<file path="config.mk">
export PLATFORM = asap7
export DESIGN_NAME = reg_writeback
export DESIGN_NICKNAME = d
export VERILOG_FILES = /design/src/rtl/cpu_pkg.sv /design/src/rtl/wb_fifo.sv /design/src/rtl/reg_writeback.sv
export SDC_FILE = /design/constraint.sdc
export NUM_CORES = 1
export LEC_CHECK = 0
export BUFFER_PORTS_ARGS = -buffer_cell BUFx2_ASAP7_75t_R
export CAP_MARGIN = 20
export CELL_PAD_IN_SITES_DETAIL_PLACEMENT = 0
export CELL_PAD_IN_SITES_GLOBAL_PLACEMENT = 2
export CORE_ASPECT_RATIO = 0.9
export CORE_MARGIN = 1.5
export CORE_UTILIZATION = 41
export CORNER = WC
export DETAILED_ROUTE_END_ITERATION = 6
export PLACE_DENSITY = 0.93
export SLEW_MARGIN = 30
export SYNTH_ARGS = -nofsm -noshare
export SYNTH_HDL_FRONTEND = slang
export SYNTH_SLANG_ARGS = --single-unit
export TNS_END_PERCENT = 20
</file>
<file path="constraint.sdc">
# times in ps, capacitances in fF
create_clock -name CLK -period 660 [get_ports CLK]
set_input_delay 165 -clock CLK [delete_from_list [all_inputs] [get_ports CLK]]
set_output_delay 165 -clock CLK [all_outputs]
set_load 1 [all_outputs]
</file>
<file path="src/rtl/cpu_pkg.sv">
// Shared CPU core definitions: register file geometry and the write-back result entry.
package cpu_pkg;

    localparam int DATA_W = 16;
    localparam int ID_W   = 3;
    localparam int NREG   = 2 ** ID_W;

    // One queued result: destination register and the value to write.
    typedef struct packed {
        logic [ID_W-1:0]   id;
        logic [DATA_W-1:0] data;
    } res_entry_t;

endpackage

</file>
<file path="src/rtl/wb_fifo.sv">
// Result FIFO for write-back. Storage is registered and cleared on reset so the
// head reads as zero while empty after reset. Pointers carry one extra wrap bit
// to tell full from empty.
module wb_fifo
    import cpu_pkg::*;
#(
    parameter int DEPTH = 4
) (
    input  logic       CLK,
    input  logic       RST_N,
    input  logic       push_i,
    input  res_entry_t din_i,
    input  logic       pop_i,
    output res_entry_t head_o,
    output logic       full_o,
    output logic       empty_o
);

    localparam int AW = $clog2(DEPTH);

    logic [AW:0] wr_ptr_q;
    logic [AW:0] rd_ptr_q;
    res_entry_t  mem_q [DEPTH];

    // Storage writes and pointer advance; the caller only pushes when not full
    // and only pops when not empty.
    always_ff @(posedge CLK or negedge RST_N) begin
        if (!RST_N) begin
            wr_ptr_q <= '0;
            rd_ptr_q <= '0;
            for (int i = 0; i < DEPTH; i++) begin
                mem_q[i] <= '0;
            end
        end else begin
            if (push_i) begin
                mem_q[wr_ptr_q[AW-1:0]] <= din_i;
                wr_ptr_q                <= wr_ptr_q + 1'b1;
            end
            if (pop_i) begin
                rd_ptr_q <= rd_ptr_q + 1'b1;
            end
        end
    end

    // Head and status flags decoded straight from the registered pointers.
    always_comb begin
        head_o  = mem_q[rd_ptr_q[AW-1:0]];
        empty_o = (wr_ptr_q == rd_ptr_q);
        full_o  = (wr_ptr_q[AW] != rd_ptr_q[AW]) &&
                  (wr_ptr_q[AW-1:0] == rd_ptr_q[AW-1:0]);
    end

endmodule

</file>
<file path="src/rtl/reg_writeback.sv">
// Write-back unit: retires queued results to the register file in order and
// keeps a per-register count of outstanding writes for RAW hazard stalls.
module reg_writeback
    import cpu_pkg::*;
#(
    parameter int DEPTH    = 4,
    parameter int MAX_PEND = 3
) (
    input  logic              CLK,
    input  logic              RST_N,
    input  logic              Res_Valid,
    output logic              Res_Ready,
    input  logic [ID_W-1:0]   Res_ID,
    input  logic [DATA_W-1:0] Res_Data,
    input  logic              Issue_Valid,
    input  logic [ID_W-1:0]   Issue_ID,
    output logic              Issue_Ready,
    input  logic              Wb_Stall,
    output logic [NREG-1:0]   Busy,
    output logic [ID_W-1:0]   Reg_W_ID,
    output logic              Reg_Write,
    output logic [DATA_W-1:0] Reg_WData,
    output logic              Err
);

    localparam int CNT_W = $clog2(MAX_PEND + 1);

    res_entry_t       push_entry;
    res_entry_t       head;
    logic             fifo_full;
    logic             fifo_empty;
    logic             push;
    logic             issue_fire;
    logic [CNT_W-1:0] cnt_q [NREG];
    logic [CNT_W-1:0] cnt_d [NREG];
    logic             err_q;
    logic             err_d;

    assign push_entry = '{id: Res_ID, data: Res_Data};

    wb_fifo #(
        .DEPTH (DEPTH)
    ) u_fifo (
        .CLK     (CLK),
        .RST_N   (RST_N),
        .push_i  (push),
        .din_i   (push_entry),
        .pop_i   (Reg_Write),
        .head_o  (head),
        .full_o  (fifo_full),
        .empty_o (fifo_empty)
    );

    // Handshakes and write port; Res_Ready deliberately ignores the pop so no
    // path exists from Wb_Stall to the upstream ready.
    always_comb begin
        Res_Ready   = !fifo_full;
        push        = Res_Valid && !fifo_full;
        Reg_Write   = !fifo_empty && !Wb_Stall;
        Reg_W_ID    = head.id;
        Reg_WData   = head.data;
        Issue_Ready = (cnt_q[Issue_ID] < CNT_W'(MAX_PEND));
        issue_fire  = Issue_Valid && Issue_Ready;
    end

    // Scoreboard update: a simultaneous issue and retire to one register cancel;
    // a retire against a zero count saturates at zero and flags the error.
    always_comb begin
        err_d = err_q;
        for (int i = 0; i < NREG; i++) begin
            cnt_d[i] = cnt_q[i];
            if (issue_fire && (Issue_ID == ID_W'(i)) &&
                !(Reg_Write && (Reg_W_ID == ID_W'(i)))) begin
                cnt_d[i] = cnt_q[i] + 1'b1;
            end else if (Reg_Write && (Reg_W_ID == ID_W'(i)) &&
                         !(issue_fire && (Issue_ID == ID_W'(i)))) begin
                if (cnt_q[i] != '0) begin
                    cnt_d[i] = cnt_q[i] - 1'b1;
                end
            end
        end
        if (Reg_Write && (cnt_q[Reg_W_ID] == '0)) begin
            err_d = 1'b1;
        end
    end

    // Counter and sticky error registers.
    always_ff @(posedge CLK or negedge RST_N) begin
        if (!RST_N) begin
            err_q <= 1'b0;
            for (int i = 0; i < NREG; i++) begin
                cnt_q[i] <= '0;
            end
        end else begin
            err_q <= err_d;
            for (int i = 0; i < NREG; i++) begin
                cnt_q[i] <= cnt_d[i];
            end
        end
    end

    // Busy flags reflect any outstanding write per register.
    always_comb begin
        Err = err_q;
        for (int i = 0; i < NREG; i++) begin
            Busy[i] = (cnt_q[i] != '0);
        end
    end

endmodule
</file>
==> results of run 1 <==
area by class of cell:
type | instances | area share
multi-input cells | 387 | 0.411
flip-flops and latches | 99 | 0.405
repair buffers | 69 | 0.0596
tie cells | 99 | 0.0467
well taps | 98 | 0.0308
inverters | 61 | 0.0297
clock buffers | 11 | 0.0126
clock inverters | 5 | 0.00487
what timing repair did:
item,4_1_cts,5_1_grt
gates resized for setup,2,4
hold buffers,0,0
endpoints found under the setup margin,6,10
layout by cell type, fill, tap and decap left out, drive strengths merged, types with 3 or more instances in the layout:
cell type,synthesis,final
OAI22,7,7
INV,61,66
OR4,4,4
NOR2,107,107
TIEHI,1,99
BUF,36,80
AOI211,3,3
AO21,110,110
NAND2,33,33
XNOR2,7,7
AND3,20,20
OA211,22,22
NOR3,5,5
OR2,3,3
AOI21,5,5
OA21,8,8
AND4,3,3
XOR2,10,10
DFFASRHQN,99,99
OAI21,4,4
AND2,12,12
AO221,8,8
OR3,13,13
through the flow:
step,hold slack (ps),total power [mW],instances,setup WS (ps)
global placement,90.0,0.748,813,59.5
floorplan,86.4,0.695,682,131
detailed placement,91.7,0.757,813,52.6
finish,89.2,0.828,829,22.7
CTS,91.2,0.832,829,9.01
global route,87.8,0.867,829,0.249
cells by family after synthesis:
group | share of synthesized area
xor+xnor | 0.0333
buf+inv | 0.0819
other cells | 0.000531
flops | 0.455
compound gates | 0.207
simple gates | 0.222
how the worst max path moves through the flow:
stage	endpoint	slack, ps	cells after the start	startpoint
floorplan	Reg_WData[15]	131	7	u_fifo.rd_ptr_q[1]
global placement	Issue_Ready	59	7	Issue_ID[0]
detailed placement	Issue_Ready	53	7	Issue_ID[0]
CTS	Reg_WData[9]	9	6	u_fifo.rd_ptr_q[1]
global route	Reg_WData[3]	0.2	6	u_fifo.rd_ptr_q[1]
finish	Reg_WData[2]	23	6	u_fifo.rd_ptr_q[1]
sequential cells by signal (all words and copies together) (netlist names):
| signal | count |
|---|---|
| cnt_q | 16 |
| u_fifo.wr_ptr_q | 3 |
| u_fifo.mem_q | 76 |
| Err | 1 |
| u_fifo.rd_ptr_q | 3 |
Yosys cell counts, drive strengths merged (3+ instances only):
cell type	n	share of area
AO21	110	0.12
NOR2	107	0.11
DFFASRHQN	99	0.46
INV	61	0.033
BUF	36	0.049
NAND2	33	0.035
OA211	22	0.031
AND3	20	0.021
OR3	13	0.014
AND2	12	0.013
XOR2	10	0.020
AO221	8	0.015
OA21	8	0.0099
OAI22	7	0.012
XNOR2	7	0.014
AOI21	5	0.0071
NOR3	5	0.0097
OAI21	4	0.0057
OR4	4	0.0050
AND4	3	0.0037
AOI211	3	0.0064
OR2	3	0.0032
layer usage:
metal	share of wire	track usage
M7	0	0
M6	0	0
M5	0.026	0.0133
M4	0.081	0.0227
M3	0.49	0.132
M2	0.40	0.152
worst max-delay path, stage by stage, from the launching register on:
cell and delay [ps]:
DFFASRHQNx1 94, BUFx6f 53, BUFx3 73, NAND2x1 20
OA211x2 57, AO21x1 36, BUFx2 31
power groups by stage:
stage,Clock [mW],Sequential (mW),Combinational [mW]
finish,0.0756,0.300,0.452
global route,0.0807,0.305,0.481
CTS,0.0769,0.300,0.455
detailed placement,0,0.304,0.452
global placement,0,0.302,0.446
floorplan,0,0.296,0.400
==> summary.txt, run 1 <==
Timing
  – Slew margin rel.: 0.463
  – Final Hold Fails: 0
  – Setup_tns: 0 ps
  – Setup violators final: 0
  – Final period utilization: 0.966
  – Slew @ Worst Pin: 172 ps
  – Clk_skew: 7.31 ps
  – Slew Limit Fails: 0
  – RSZ-0062 raised after global routing: false
  – Minimum clock period: 637 ps
  – Max Fclk: 1570 MHz

Die
  – Core area: 197 um^2
  – Initial core utilization: 0.418
  – Top Ports: 58
  – Placement Rows: 49
  – Die Y-Extent: 16.5 um
  – Die area: 295 um^2
  – Die width: 17.9 um

Pwr
  – Switching power: 0.324 mW
  – Peak VDD IR: 2.42 mV
  – Sequential power share: 0.363
  – Cell Int Power: 0.503 mW
  – PwrDens: 8930 nW/um^2
  – Comb power frac: 0.546
  – Clk pwr share: 0.091
  – Leakage: 791 nW
  – Switching part of the total: 0.392

Yosys
  – Syn. warnings: 1
  – Sequential fraction of the synthesis area: 0.455
  – Synth Flop Type: DFFASRHQNx1
  – Async SR Flop Fraction: 1.00
  – Avg Cell Area, Syn: 0.141 um^2
  – Post-Synthesis Cells: 584
  – Synthesized area: 82.4 um^2
  – Yosys cell types: 35
  – Synth Register Bits: 99

Global route
  – First-pass GRT wire length: 2530 um
  – Vias in the first global route: 5,188
  – Largest net degree at the start of global routing: 56
  – Grt total ovfl: 0
  – All-Layer GR Usage: 0.0657

Routing
  – M2 Wirelength: 622 um
  – DR vias/cell: 6.60
  – Post-DR wirelength/cell: 1.88 um
  – Starting DRT DRC Count: 122
  – M3 routed WL: 769 um
  – M4 WL: 126 um
  – Number of detailed-route iterations in the first pass: 4
  – DRC: 0
  – Routed wire length: 1560 um
  – ANT nets after route: 0
  – Via count: 5,470

Finish
  – Final net count: 753
  – Area of the multi-input gates: 38.1 um^2
  – Final instance area: 92.7 um^2
  – Diodes inserted: 0
  – Reg area: 37.5 um^2
  – Core Util, Final: 0.470
  – Share of post-route cells with drive strength above 1: 0.213
  – FILL cells: 1,033
  – Area growth syn-to-layout: 12.5%

Clock tree
  – TritonCTS clock tree: done
  – CTS Sinks: 99
  – Clock latency on the worst-skew pair: 97 ps
  – Clock Path Buffers: 2
  – Root Buffer: BUFx4
  – # H-tree levels: 3
  – Clock-pin slew on the worst setup and hold paths: 44 ps
  – Setup repair bufs after CTS: 0
  – TritonCTS buffer count: 9

Place
  – RePlAce Congestion: 0.559
  – DP HPWL: 1090 um
  – Port bufs: 57
  – Placed inst area: 91.0 um^2

Worst setup path
  – FF-to-FF End: cnt_q[12]
  – CP max FO: 26
  – Data arrival time of the critical path: 472 ps
  – Worst R2R Setup Slack: 144 ps
  – R2R cell count: 7
  – Worst Path Class, Setup: register to output port
  – CP Data Required Time: 495 ps
  – Critical R2R Launch: u_fifo.rd_ptr_q[0]
  – CP startpoint kind: register
  – Critical Path Sink Type: output port

Run status
  – Status: finished, final reports clean

Worst hold path
  – Hold Crit Class: input port to asynchronous set/reset pin

Flow run
  – Max cap viols: 0
Note: power is estimated with default switching activity, not from simulation.
==> inputs of run 2 (changes only) <==
--- a/config.mk
+++ b/config.mk
@@ -5,15 +5,15 @@
 export SDC_FILE = /design/constraint.sdc
 export NUM_CORES = 1
 export LEC_CHECK = 0
-export BUFFER_PORTS_ARGS = -buffer_cell BUFx2_ASAP7_75t_R
 export CAP_MARGIN = 20
 export CELL_PAD_IN_SITES_DETAIL_PLACEMENT = 0
 export CELL_PAD_IN_SITES_GLOBAL_PLACEMENT = 2
 export CORE_ASPECT_RATIO = 0.9
 export CORE_MARGIN = 1.5
-export CORE_UTILIZATION = 41
+export CORE_UTILIZATION = 43
 export CORNER = WC
 export DETAILED_ROUTE_END_ITERATION = 6
+export DONT_BUFFER_PORTS = 1
 export PLACE_DENSITY = 0.93
 export SLEW_MARGIN = 30
 export SYNTH_ARGS = -nofsm -noshare
==> run 2 against run 1 <==
  * Sequential power hardly changed
  * Register-to-register slack worse by 33 ps
  * Critical path depth is 1 lower
  * Wire length is 3.5% lower
  * Combinational power is 8.8% lower
  * Die area is 3.8% lower
  * Flip-flop and latch count stayed put
  * Worst setup slack worse by 15 ps
  * Sequential share of layout area is 1.8 points higher
  * Final cell count is 7.4% lower
  * Final area is 4.3% lower
  * Clock skew is 0.36 ps lower
==> summary.txt, run 2 (synthesis results as in run 1) <==
Run status
  – Status: finished, final reports clean

Finish
  – Share of post-route cells with drive strength above 1: 0.147 (-0.0661)
  – Most common library cell in the layout ignoring fill and taps: AO21x1
  – Final net count: 694 (-7.8%)
  – Top flop regs: u_fifo.mem_q: 76 flops, cnt_q: 16 flops
  – Diodes inserted: 0 (unchanged)
  – Max reg flops: 76 (unchanged)
  – Final instance area: 88.8 um^2 (-4.3%)
  – Finished Layout Cells: 768 (-7.4%)
  – Most frequent cells in the layout: 110 x AO21x1, 105 x NOR2x1, 99 x DFFASRHQNx1, 99 x TIEHIx1, 57 x INVx1
  – Area growth syn-to-layout: 7.69%
  – Most flops, register: u_fifo.mem_q
  – Core Util, Final: 0.470 (about the same)

Routing
  – Starting DRT DRC Count: 190 (+56%)
  – ANT nets after route: 0 (unchanged)
  – Number of detailed-route iterations in the first pass: 4 (unchanged)
  – M3 routed WL: 726 um (-5.6%)
  – DR vias/cell: 6.77 (+2.7%)
  – M4 WL: 145 um (+15%)
  – M2 Wirelength: 575 um (-7.6%)
  – Routed wire length: 1510 um (-3.5%)
  – Via count: 5,203 (-4.9%)
  – DRC: 0 (unchanged)
  – Post-DR wirelength/cell: 1.96 um (+4.2%)

Worst setup path
  – CP max-delay cell: DFFASRHQNx1
  – Crit-path cells: BUFx10 > BUFx4f > NAND2x1 > OA211x2 > AO21x1
  – CP startpoint kind: register
  – Worst R2R Setup Slack: 111 ps (-33 ps)
  – Data arrival time of the critical path: 487 ps (+15 ps)
  – CP max stage delay: 120 ps (+27 ps)
  – CP max FO: 41 (+58%)
  – Critical Path Sink Type: output port
  – Worst Path Class, Setup: register to output port
  – CP Data Required Time: 495 ps (about the same)
  – R2R cell count: 6 (-1)

Pwr
  – Leakage: 729 nW (-7.7%)
  – Peak VDD IR: 2.38 mV (-1.8%)
  – PwrDens: 8970 nW/um^2 (+0.50%)

Timing
  – Setup violators final: 0 (unchanged)
  – Slew @ Worst Pin: 193 ps (+20.9 ps)
  – Slew Limit Fails: 0 (unchanged)
  – Slew margin rel.: 0.398 (-0.0653)
  – Hold slack: 30.8 ps (-58.3 ps)
  – Minimum clock period: 652 ps (+14.8 ps)
  – Setup_tns: 0 ps (unchanged)
  – Final period utilization: 0.988 (+0.0225)
  – Max Fclk: 1530 MHz (-2.3%)
  – Final Hold Fails: 0 (unchanged)
  – Clk_skew: 6.94 ps (-0.364 ps)

Place
  – Dpl cells: 752 (-7.5%)
  – Placed inst area: 86.5 um^2 (-5.0%)
  – DP HPWL: 1070 um (-2.4%)
  – RePlAce Congestion: 0.540 (-3.3%)
  – Port bufs: 0 (-100%)

Die
  – Die width: 17.6 um (-2.0%)
  – Initial core utilization: 0.436 (+0.0182)
  – Die area: 284 um^2 (-3.8%)
  – Placement Rows: 48 (-2.0%)
  – Core area: 189 um^2 (-4.2%)
  – Top Ports: 58 (unchanged)
  – Die Y-Extent: 16.1 um (-1.9%)

Global route
  – All-Layer GR Usage: 0.0661 (+0.000414)
  – Vias in the first global route: 4,783 (-7.8%)
  – First-pass GRT wire length: 2420 um (-4.3%)
  – Largest net degree at the start of global routing: 100 (+79%)
  – Grt total ovfl: 0 (unchanged)

Flow run
  – Max cap viols: 0 (unchanged)

Clock tree
  – Setup repair bufs after CTS: 0 (unchanged)
  – Clock latency on the worst-skew pair: 97 ps (about the same)
  – Root Buffer: BUFx4
  – TritonCTS buffer count: 9 (unchanged)
  – TritonCTS clock tree: done
  – Clock Path Buffers: 2 (unchanged)
  – Clock-pin slew on the worst setup and hold paths: 44 ps (about the same)
  – CTS Sinks: 99 (unchanged)
  – # H-tree levels: 3 (unchanged)

Worst hold path
  – Hold Crit Class: input port to asynchronous set/reset pin
==> run 2: metal layers <==
layer	track usage	part of all wire
M2	0.147	0.38
M3	0.129	0.48
M4	0.0268	0.096
M5	0.0217	0.039
M6	0	0
M7	0	0
==> run 2: worst paths after layout <==
check	startpoint	endpoint
hold / removal	RST_N	u_fifo.mem_q[68]
setup / recovery	u_fifo.rd_ptr_q[1]	Reg_WData[4]
setup reg to reg	u_fifo.rd_ptr_q[0]	cnt_q[8]
min in group CLK	Res_Data[2]	u_fifo.mem_q[2]
hold reg to reg	cnt_q[13]	cnt_q[13]
max in group asynchronous	RST_N	cnt_q[5]
==> run 2: cell type report <==
class                      count  area (um^2)
clock buffer                  13         1.52
clock inverter                 3        0.569
fill                         952          100
inverter                      61         2.74
multi-input combinational    387         38.2
sequential                    99         37.5
tap                           96         2.80
tie                           99         4.33
timing repair buffer          10         1.12
==> run 2: metrics by stage <==
| stage | power [mW] | worst slack, ps |
|---|---|---|
| 2_1_floorplan | 0.695 | 131 |
| 3_3_place_gp | 0.708 | 83.3 |
| 3_5_place_dp | 0.716 | 74.3 |
| 4_1_cts | 0.798 | -3.75 |
| 5_1_grt | 0.832 | -0.0731 |
| 6_report | 0.796 | 7.92 |
==> run 2: critical path: cells and delay by family, from the launching register on <==
family,cells,cell delay (ps)
AO/OA/AOI/OAI,2,94
buffers and inverters,2,135
flip-flops,1,120
AND/OR/NAND/NOR,1,21
==> run 2: what timing repair did <==
item,4_1_cts,5_1_grt
pin swaps,0,0
resized for setup,2,6
hold buffers,0,0
setup endpoints to repair,11,11
==> run 2: report_power, final <==
part | internal, mW | total (mW) | switching, mW
Combinational | 0.210 | 0.412 | 0.201
Sequential | 0.238 | 0.302 | 0.0633
Clock | 0.0353 | 0.0825 | 0.0472
==> inputs of run 3 (changes only) <==
--- a/config.mk
+++ b/config.mk
@@ -10,11 +10,11 @@
 export CELL_PAD_IN_SITES_GLOBAL_PLACEMENT = 2
 export CORE_ASPECT_RATIO = 0.9
 export CORE_MARGIN = 1.5
-export CORE_UTILIZATION = 43
+export CORE_UTILIZATION = 46
 export CORNER = WC
 export DETAILED_ROUTE_END_ITERATION = 6
 export DONT_BUFFER_PORTS = 1
-export PLACE_DENSITY = 0.93
+export PLACE_DENSITY = 0.95
 export SLEW_MARGIN = 30
 export SYNTH_ARGS = -nofsm -noshare
 export SYNTH_HDL_FRONTEND = slang
==> constraint.sdc (replaced) <==
# times in ps, capacitances in fF
create_clock -name CLK -period 765 [get_ports CLK]
set_input_delay 191.25 -clock CLK [delete_from_list [all_inputs] [get_ports CLK]]
set_output_delay 191.25 -clock CLK [all_outputs]
set_load 1 [all_outputs]
==> run 3 against run 2 <==
  * Via count increased by 1.2%
  * Final cell count decreased by 0.65%
  * Clock power decreased by 20%
  * Hold slack improved by 29 ps
==> summary.txt, run 3 (synthesis results as in run 1) <==
Run status
  – Status: finished, final reports clean

Die
  – Die Y-Extent: 15.7 um (-2.7%)
  – Die area: 269 um^2 (-5.4%)
  – Initial core utilization: 0.471 (+0.0347)
  – Placement Rows: 46 (-4.2%)
  – Core area: 175 um^2 (-7.4%)
  – Die width: 17.1 um (-2.8%)
  – Top Ports: 58 (unchanged)

Pwr
  – Comb power frac: 0.521 (+0.004)
  – PwrDens: 7740 nW/um^2 (-14%)
  – Switching power: 0.267 mW (-14%)
  – Clk pwr share: 0.097 (-0.007)
  – Peak VDD IR: 2.95 mV (+24%)
  – Switching part of the total: 0.392 (+0.000664)
  – Pwr Total: 0.681 mW (-14%)
  – Cell Int Power: 0.413 mW (-15%)
  – Sequential power share: 0.382 (+0.003)
  – Leakage: 724 nW (-0.73%)

Worst setup path
  – Worst Setup EP: Reg_W_ID[0]
  – Data arrival time of the critical path: 518 ps (+31 ps)
  – Critical Path Sink Type: output port
  – Crit path launch: u_fifo.rd_ptr_q[1]
  – Worst Path Class, Setup: register to output port
  – FF-to-FF End: cnt_q[10]
  – R2R cell count: 8 (+2)
  – CP Data Required Time: 574 ps (+79 ps)
  – CP startpoint kind: register
  – Critical R2R Launch: u_fifo.rd_ptr_q[1]
  – CP max FO: 79 (+93%)
  – Worst R2R Setup Slack: 151 ps (+40 ps)

Timing
  – RSZ-0062 raised after global routing: false
  – Hold slack: 59.8 ps (+29.0 ps)
  – Setup_tns: 0 ps (unchanged)
  – Fin worst setup slack: 55.4 ps (+47.5 ps)
  – Final Hold Fails: 0 (unchanged)
  – Slew Limit Fails: 0 (unchanged)
  – Max Fclk: 1410 MHz
  – Slew @ Worst Pin: 193 ps (+0.715 ps)
  – Setup violators final: 0 (unchanged)
  – Slew margin rel.: 0.395 (-0.00223)
  – Minimum clock period: 710 ps
  – Final period utilization: 0.928
  – Clk_skew: 6.80 ps (-0.141 ps)

Place
  – Worst slack, placed: 104 ps (+29.3 ps)
  – DP HPWL: 1070 um (about the same)
  – Dpl cells: 745 (-0.93%)
  – Port bufs: 0 (unchanged)
  – RePlAce Congestion: 0.543 (+0.46%)
  – Placed inst area: 86.2 um^2 (-0.30%)

Routing
  – DR vias/cell: 6.90 (+1.9%)
  – M2 Wirelength: 594 um (+3.3%)
  – M4 WL: 137 um (-5.5%)
  – Via count: 5,265 (+1.2%)
  – ANT nets after route: 0 (unchanged)
  – M3 routed WL: 759 um (+4.5%)
  – Post-DR wirelength/cell: 2.02 um (+3.2%)
  – DRC: 0 (unchanged)
  – Starting DRT DRC Count: 162 (-15%)
  – Number of detailed-route iterations in the first pass: 4 (unchanged)
  – Routed wire length: 1540 um (+2.5%)

Clock tree
  – Hold Buf Count CTS: 0 (unchanged)
  – TritonCTS buffer count: 9 (unchanged)
  – # H-tree levels: 3 (unchanged)
  – Clock Path Buffers: 2 (unchanged)
  – Clock-pin slew on the worst setup and hold paths: 42 ps (-2 ps)
  – Root Buffer: BUFx4
  – CTS Sinks: 99 (unchanged)
  – Post-CTS Resized: 0 (-2)
  – TritonCTS clock tree: done
  – Clock latency on the worst-skew pair: 96 ps (about the same)

Global route
  – Largest net degree at the start of global routing: 100 (unchanged)
  – Grt total ovfl: 0 (unchanged)
  – First-pass GRT wire length: 2490 um (+2.9%)
  – Vias in the first global route: 5,087 (+6.4%)
  – All-Layer GR Usage: 0.0707 (+0.00456)

Finish
  – Final net count: 693 (-0.14%)
  – Top flop regs: u_fifo.mem_q: 76 flops, cnt_q: 16 flops
  – Max reg flops: 76 (unchanged)
  – Finished Layout Cells: 763 (-0.65%)
  – Most flops, register: u_fifo.mem_q
  – FILL cells: 915 (-3.9%)
  – Most common library cell in the layout ignoring fill and taps: AO21x1
  – Area growth syn-to-layout: 6.79%
  – Diodes inserted: 0 (unchanged)
  – Most frequent cells in the layout: 110 x AO21x1, 106 x NOR2x1, 99 x DFFASRHQNx1, 99 x TIEHIx1, 58 x INVx1
  – Final instance area: 88.0 um^2 (-0.84%)
  – Share of post-route cells with drive strength above 1: 0.143 (-0.00425)
  – Core Util, Final: 0.503 (+0.0331)

Worst hold path
  – Hold Crit Class: input port to asynchronous set/reset pin

Flow run
  – Max cap viols: 0 (unchanged)
-- run 3: final cells by class --
class / instances / area, um^2 / area share
Multi-Input combinational cell: 387 / 38.1 / 0.433
Sequential cell: 99 / 37.5 / 0.426
Tie cell: 99 / 4.33 / 0.0492
Inverter: 61 / 2.73 / 0.0310
Tap cell: 92 / 2.68 / 0.0305
Clock buffer: 13 / 1.41 / 0.0161
Timing Repair Buffer: 9 / 0.977 / 0.0111
Clock inverter: 3 / 0.262 / 0.00298
-- run 3: worst min path at each step --
stage	from	end	slack, ps
after detailed placement	cnt_q[1]	cnt_q[1]	91
after global routing	RST_N	u_fifo.mem_q[57]	49
after CTS	RST_N	u_fifo.mem_q[57]	55
after floorplan	cnt_q[13]	cnt_q[13]	86
final	RST_N	u_fifo.mem_q[22]	60
after global placement	cnt_q[13]	cnt_q[13]	92
-- run 3: critical path, stage by stage, from the launching register on --
cell and delay (ps):
DFFASRHQNx1 103, BUFx6f 100, NAND2x1 26, OA211x2 64
NOR2x1 61, INVx1 58
-- run 3: power by group through the flow --
stage | clock network [mW] | logic (mW) | registers (mW)
after CTS | 0.0674 | 0.356 | 0.261
after global routing | 0.0706 | 0.376 | 0.265
after detailed placement | 0 | 0.352 | 0.266
after floorplan | 0 | 0.345 | 0.255
after global placement | 0 | 0.345 | 0.264
final | 0.0660 | 0.355 | 0.260
-- run 3: what timing repair did --
item,in CTS,in global routing
endpoints found under the hold margin,0,0
setup buffers,2,0
setup endpoints to repair,1,0
-- run 3: per-layer routing --
| metal | vias to the layer above | share of wire | track usage |
|---|---|---|---|
| M1 | 1993 | - | - |
| M2 | 2967 | 0.38 | 0.151 |
| M3 | 257 | 0.49 | 0.145 |
| M4 | 48 | 0.089 | 0.0283 |
| M5 | 0 | 0.034 | 0.0205 |
| M6 | 0 | 0 | 0 |
| M7 | - | 0 | 0 |
